$ cat src/rtl/simd_tmp_reader.sv
// Indexed read port for the SIMD temporary delay buffer, with fill tracking and a registered valid/ack output.
// Optional build macro SIMD_TMP_READER_BYPASS_EN: reads coincident with a shift see the post-shift view.
module simd_tmp_reader #(
    parameter int VSIZE     = 4,
    parameter int TDBW      = 8,
    parameter int TBUF_SIZE = 4,
    localparam int IBW      = (TBUF_SIZE > 1) ? $clog2(TBUF_SIZE) : 1,
    localparam int CBW      = $clog2(TBUF_SIZE + 1)
) (
    input  logic                                        i_clk,
    input  logic                                        i_rst_n,
    input  logic                                        i_clear,
    input  logic                                        i_we,
    input  logic [TBUF_SIZE-1:0][VSIZE-1:0][TDBW-1:0]   i_rdatas,
`ifdef SIMD_TMP_READER_BYPASS_EN
    input  logic [VSIZE-1:0][TDBW-1:0]                  i_wdata,
`endif
    input  logic                                        i_rd_rdy,
    output logic                                        o_rd_ack,
    input  logic [IBW-1:0]                              i_rd_idx,
    output logic                                        o_dat_rdy,
    input  logic                                        i_dat_ack,
    output logic [VSIZE-1:0][TDBW-1:0]                  o_dat,
    output logic                                        o_dat_err,
    output logic [CBW-1:0]                              o_fill
);

    logic [CBW-1:0]              fill;
    logic [VSIZE-1:0][TDBW-1:0]  sel_dat;
    logic                        sel_err;
    int                          chk_fill;

    function automatic logic [CBW-1:0] sat_inc(input logic [CBW-1:0] v);
        if (int'(v) >= TBUF_SIZE) return v;
        return v + CBW'(1);
    endfunction

    // Fill counter: clear dominates, shifts count up to the buffer depth.
    always_ff @(posedge i_clk or negedge i_rst_n) begin
        if (!i_rst_n)     fill <= '0;
        else if (i_clear) fill <= '0;
        else if (i_we)    fill <= sat_inc(fill);
    end

    assign o_fill   = fill;
    assign o_rd_ack = i_rd_rdy && (!o_dat_rdy || i_dat_ack);

    // Entry select; out-of-range indices fall through to zero data.
    always_comb begin
        sel_dat  = '0;
        chk_fill = int'(fill);
        for (int k = 0; k < TBUF_SIZE; k++) begin
            if (int'(i_rd_idx) == k) sel_dat = i_rdatas[k];
        end
`ifdef SIMD_TMP_READER_BYPASS_EN
        if (i_we) begin
            if (int'(i_rd_idx) == 0) sel_dat = i_wdata;
            for (int k = 1; k < TBUF_SIZE; k++) begin
                if (int'(i_rd_idx) == k) sel_dat = i_rdatas[k-1];
            end
            chk_fill = i_clear ? 1 : ((int'(fill) + 1 > TBUF_SIZE) ? TBUF_SIZE : int'(fill) + 1);
        end
`endif
        sel_err = (int'(i_rd_idx) >= TBUF_SIZE) || (int'(i_rd_idx) >= chk_fill);
    end

    // Output stage: data/err load only on accept, valid drops when consumed.
    always_ff @(posedge i_clk or negedge i_rst_n) begin
        if (!i_rst_n) begin
            o_dat_rdy <= 1'b0;
            o_dat     <= '0;
            o_dat_err <= 1'b0;
        end else if (o_rd_ack) begin
            o_dat_rdy <= 1'b1;
            o_dat     <= sel_dat;
            o_dat_err <= sel_err;
        end else if (i_dat_ack) begin
            o_dat_rdy <= 1'b0;
        end
    end

endmodule

$ cat config.mk
export PLATFORM = asap7
export DESIGN_NAME = simd_tmp_reader
export DESIGN_NICKNAME = d
export VERILOG_FILES = /design/src/rtl/simd_tmp_reader.sv
export SDC_FILE = /design/constraint.sdc
export NUM_CORES = 1
export LEC_CHECK = 0
export BUFFER_PORTS_ARGS = -buffer_cell BUFx2_ASAP7_75t_R
export CAP_MARGIN = 20
export CORE_AREA = 1 1 12.6 12.8
export CORNER = TC
export DETAILED_ROUTE_END_ITERATION = 8
export DIE_AREA = 0 0 13.6 13.8
export GPL_TIMING_DRIVEN = 0
export PLACE_DENSITY_LB_ADDON = 0.12
export SLEW_MARGIN = 20
export SYNTH_ARGS = -nofsm -noshare
export SYNTH_HDL_FRONTEND = slang
export SYNTH_SLANG_ARGS = --single-unit
$ cat constraint.sdc
# times in ps, capacitances in fF
create_clock -name i_clk -period 215 [get_ports i_clk]
set_input_delay 10.75 -clock i_clk [delete_from_list [all_inputs] [get_ports i_clk]]
set_output_delay 10.75 -clock i_clk [all_outputs]
set_load 3 [all_outputs]
Word-level counts from Yosys, hierarchy flattened
Cells that the tools add are included.

storage, ports and cells
  output and inout port bits = 38
  bits of input ports = 136
  register bits after elaboration = 37

operators by class
  add/sub/neg operators = 1
  eq/ne operators = 4
  mux-type cells = 12
  reductions and logical operators = 7
  magnitude comparators = 2

operator list
  kind                                                       number
  two-way mux 32 bit                                         4
  two-way mux 3 bit                                          3
  two-way mux 1 bit                                          5
  == test 2 bit (second input constant)                      2
  nonzero test 2 bit                                         2
  adder 3 x 1 -> 3 bit (second input constant)               1
  greater-or-equal comparator 2 x 3 -> 1 bit                 1
  greater-or-equal comparator 3 bit (second input constant)  1
  inequality test 3 bit (second input constant)              1
  == test 2 x 1 -> 1 bit (second input constant)             1
  zero test 2 bit                                            1
  AND reduction 2 bit                                        1
  logical AND 1 bit                                          1
  zero test 1 bit                                            1
  logical OR 1 bit                                           1

Logic depth before layout (Yosys ltp)
  depth after elaboration = 7
  mapped depth = 5
  depth with buffers taken out = 3

Worst setup path after synthesis
Ideal clock, no wire load.

  path kind = register to register
  start = register o_dat_rdy
  end = register o_dat[16] in the netlist's numbering
  buffers on the path = 2
  setup time = 19.0 ps
  data arrival time = 171.4 ps
  slack = 24.6 ps
  cell stages (with the launch flop) = 6
  path through = DFFASRHQNx1 OA21x2 BUFx3 BUFx3 NOR2x1 AO31x2

between the ends
  word-level cells in the longest chain between the ends = 3

RTL lines
  element                 RTL line  source
  start, declared         21        output logic o_dat_rdy,
  start signal, assigned  70        o_dat_rdy <= 1'b0;
  start signal, assigned  74        o_dat_rdy <= 1'b1;
  start signal, assigned  78        o_dat_rdy <= 1'b0;
  zero test 1 bit         46        assign o_rd_ack = i_rd_rdy && (!o_dat_rdy || i_dat_ack);
  logical OR 1 bit        46
  logical AND 1 bit       46
  end signal, assigned    75        o_dat <= sel_dat;
  end, declared           23        output logic [VSIZE-1:0][TDBW-1:0] o_dat,

Every way passes these cells.
A chain may end at the register's enable or synchronous reset.

Worst setup path after layout
  start = register o_dat_rdy
  end = register o_dat[13] in the netlist's numbering

Same word-level chain as after synthesis.

==> run_summary.xml <==
<?xml version="1.0" encoding="UTF-8"?>
<metrics>
  <group name="floorplanning">
    <metric name="dieArea" unit="um2">188</metric>
    <metric name="num_rows" unit="">43</metric>
    <metric name="ioPinCount" unit="">174</metric>
    <metric name="fp.dieW" unit="um">13.6</metric>
    <metric name="start_util" unit="">0.393</metric>
    <metric name="die_h" unit="um">13.8</metric>
    <metric name="core-area" unit="um2">134</metric>
  </group>
  <group name="power_and_ir_drop">
    <metric name="netSwitchingPower" unit="uW">248</metric>
    <metric name="share_clk_of_total_power" unit="">0.178</metric>
    <metric name="ir_drop" unit="mV">3.41</metric>
    <metric name="internal_power" unit="uW">444</metric>
    <metric name="netSwitchingFraction" unit="">0.358</metric>
    <metric name="pwr-share-comb" unit="">0.496</metric>
    <metric name="post-layout-total-power" unit="uW">692</metric>
    <metric name="power.share.sequential" unit="">0.326</metric>
    <metric name="power_leakage" unit="nW">53.1</metric>
    <metric name="power_per_cell_area" unit="mW/mm2">9090</metric>
  </group>
  <group name="layout">
    <metric name="layoutNonFillerInstCount" unit="">691</metric>
    <metric name="share_of_layout_cells_above_drive_strength_1" unit="">0.745</metric>
    <metric name="multiInputGateArea" unit="um2">33.4</metric>
    <metric name="fin_nets" unit="">740</metric>
    <metric name="fin_area" unit="um2">76.2</metric>
    <metric name="num-fill-cells" unit="">682</metric>
    <metric name="sequential_cell_area" unit="um2">14.0</metric>
    <metric name="antennaDiodeCount" unit="">0</metric>
    <metric name="areaGrowthSynthToFinish" unit="%">44.6</metric>
  </group>
  <group name="synth">
    <metric name="synth.avg_cell_area" unit="um2">0.168</metric>
    <metric name="yosys.cell_types.count" unit="">23</metric>
    <metric name="synth.yosys.seq_area_share" unit="">0.266</metric>
    <metric name="ys_warn_count" unit="">1</metric>
    <metric name="syn-cell-area" unit="um2">52.7</metric>
    <metric name="ys_seq_elements" unit="">37</metric>
    <metric name="post_synth_inst_count" unit="">313</metric>
  </group>
  <group name="critical_path">
    <metric name="worstPathMaxFanout" unit="">10</metric>
    <metric name="worst-endpoint-required" unit="ps">255</metric>
    <metric name="cp_data_arrival_time" unit="ps">261</metric>
    <metric name="critical_path_class" unit="">register to register</metric>
    <metric name="worst_setup_sp_type" unit="">register</metric>
    <metric name="end_kind" unit="">register</metric>
  </group>
  <group name="detailed_routing">
    <metric name="finalWirelength" unit="mm">1.36</metric>
    <metric name="drc_errors" unit="">0</metric>
    <metric name="firstDrtPassIters" unit="">3</metric>
    <metric name="viasPerCell" unit="">5.74</metric>
    <metric name="drt-wirelength-per-cell" unit="um">1.96</metric>
    <metric name="vias" unit="">3963</metric>
    <metric name="detailedRoute.firstIterationViolations" unit="">36</metric>
    <metric name="antenna_violating_nets_post_route" unit="">0</metric>
  </group>
  <group name="run">
    <metric name="cap_viol_max_count" unit="">0</metric>
  </group>
  <group name="clock_tree">
    <metric name="clk-insertion-delay-late" unit="ps">56</metric>
    <metric name="cts.sinks" unit="">37</metric>
    <metric name="ctsHtreeMaxLevel" unit="">2</metric>
    <metric name="cts_buffers" unit="">5</metric>
    <metric name="clk_pin_slew_worst_paths" unit="ps">22</metric>
    <metric name="cts-root-buf" unit="">BUFx4</metric>
    <metric name="clk_path_buf_depth" unit="">2</metric>
    <metric name="cts_tree" unit="">done</metric>
  </group>
  <group name="timing">
    <metric name="max_slew_margin" unit="">0.446</metric>
    <metric name="finalClockSkew" unit="ps">2.97</metric>
    <metric name="setup_repair_after_global_routing_missed_its_margin" unit="">true</metric>
    <metric name="setup_slack_of_the_critical_path_after_layout" unit="ps">-5.93</metric>
    <metric name="drv_slew" unit="">0</metric>
    <metric name="setup_viols_final" unit="">22</metric>
    <metric name="timing.final.hold_violations" unit="">0</metric>
    <metric name="final.period_utilization" unit="">1.03</metric>
    <metric name="period_needed" unit="ps">221</metric>
    <metric name="max_clock_freq" unit="GHz">4.53</metric>
    <metric name="tightest_slew" unit="ps">177</metric>
  </group>
  <group name="outcome">
    <metric name="failed_checks" unit="">negative setup slack</metric>
    <metric name="outcome" unit="">finished with violations</metric>
  </group>
  <group name="placed_design">
    <metric name="dp_hpwl" unit="mm">1.04</metric>
    <metric name="place_ws" unit="ps">8.58</metric>
    <metric name="gp_congestion" unit="">0.553</metric>
    <metric name="placed_cells" unit="">608</metric>
    <metric name="place.port_buffers" unit="">173</metric>
    <metric name="dpl-instance-area" unit="um2">69.4</metric>
  </group>
  <group name="hold_path">
    <metric name="worst_hold_path_type" unit="">input pin to register</metric>
  </group>
  <group name="grt">
    <metric name="total_track_usage" unit="">0.0898</metric>
    <metric name="grt_first_pass_wirelength" unit="mm">2.09</metric>
    <metric name="grt_overflow" unit="">0</metric>
    <metric name="first_global_vias" unit="">4235</metric>
    <metric name="grt_max_degree" unit="">38</metric>
  </group>
</metrics>
-- worst paths after layout --
check	slack, ps	to	from	depth (start not counted)
worst min register to register	57	o_dat_err$_DFFE_PN0P_	o_dat_err$_DFFE_PN0P_	1
max in group asynchronous	162	o_dat[21]$_DFFE_PN0P_	i_rst_n	3
min in group asynchronous	12	o_dat[4]$_DFFE_PN0P_	i_rst_n	3
worst max-delay path	-6	o_dat[13]$_DFFE_PN0P_	o_dat_rdy$_DFFE_PN0P_	5
worst min-delay path	7	o_dat[4]$_DFFE_PN0P_	i_rdatas[68]	4
worst max register to register	-6	o_dat[13]$_DFFE_PN0P_	o_dat_rdy$_DFFE_PN0P_	5
-- cells by family (layout without fill, tap and decap cells) --
group                      Yosys count  count (layout)  share of synthesized area
AOI/OAI and AO/OA                  101             101                      0.436
DFF                                 37              37                      0.266
and+or+nand+nor                    103             103                      0.193
buffers and inverters               69             325                     0.0985
adders and majority gates            1               1                    0.00249
other                                1              37                   0.000830
xor gates and xnor gates             1               1                    0.00304
-- power groups by stage --
stage	logic (mW)	clock network, mW	registers [mW]
finish	0.344	0.123	0.225
detailed placement	0.317	0	0.230
CTS	0.343	0.127	0.226
global placement	0.315	0	0.230
global route	0.359	0.133	0.228
floorplan	0.214	0	0.228
-- placed cells by master, fill, tap and decap left out, types with 2 or more instances in the layout --
master         n
BUFx6f         6
BUFx3          7
NAND2x1        2
AND2x2        45
DFFASRHQNx1   37
INVx1         39
TIEHIx1       37
BUFx12f        7
BUFx4          5
BUFx2        258
AO211x2       64
AO31x2        32
OA21x2         2
AND2x4        20
NOR2x1        33
AND3x1         2
-- worst max-delay path: stages (launching register included) --
cell and delay, ps:
DFFASRHQNx1 62, OA21x2 33, BUFx12f 20, BUFx3 33, BUFx12f 29, AO31x2 23
-- synth_stat cells (all sizes together) --
cell        n  area [um2]
AND2       65        6.85
AO211      64        14.9
INV        41        1.84
DFFASRHQN  37        14.0
NOR2       33        2.89
AO31       32        7.46
BUF        28        3.35
AND3        2       0.175
NAND2       2       0.175
OA21        2       0.204
AO21        1      0.0875
MAJ         1       0.131
OAI21       1       0.117
OAI22       1       0.146
OR3         1      0.0875
TIEHI       1      0.0437
XNOR2       1       0.160
-- cell type report --
| class | count | share of cell area |
|---|---|---|
| Buffer | 27 | 0.0494 |
| Timing Repair Buffer | 249 | 0.240 |
| Tie cell | 37 | 0.0212 |
| Sequential cell | 37 | 0.184 |
| Multi-Input combinational cell | 206 | 0.439 |
| Inverter | 41 | 0.0241 |
| Tap cell | 86 | 0.0329 |
| Clock buffer | 8 | 0.00957 |
-- what timing repair did --
action                                  CTS  global route
setup buffers                             3             0
endpoints found under the setup margin    1            32
gates resized for setup                   6             5
endpoints found under the hold margin    73             2
hold buffers                             72             1
gates cloned                              0             0
pin swaps                                 1             1
-- flip-flops by register name (all words and copies together) (netlist names) --
| register | count |
|---|---|
| o_fill | 3 |
| o_dat | 32 |
| o_dat_rdy | 1 |
| o_dat_err | 1 |
-- per-layer routing --
metal  routed length [um]  track usage
M3                    630        0.181
M2                    488        0.180
M4                    131       0.0360
M6                      0            0
M7                      0            0
M5                    104       0.0437
-- stage by stage --
step	TNS [ps]	hold slack, ps	util
finish	-86.2	6.89	0.568
global route	-206	3.99	0.568
CTS	-151	0.547	0.565
detailed placement	0	35.7	0.517
global placement	0	34.6	0.517
floorplan	0	-10.4	-
Power figures use the tool's default switching activity.
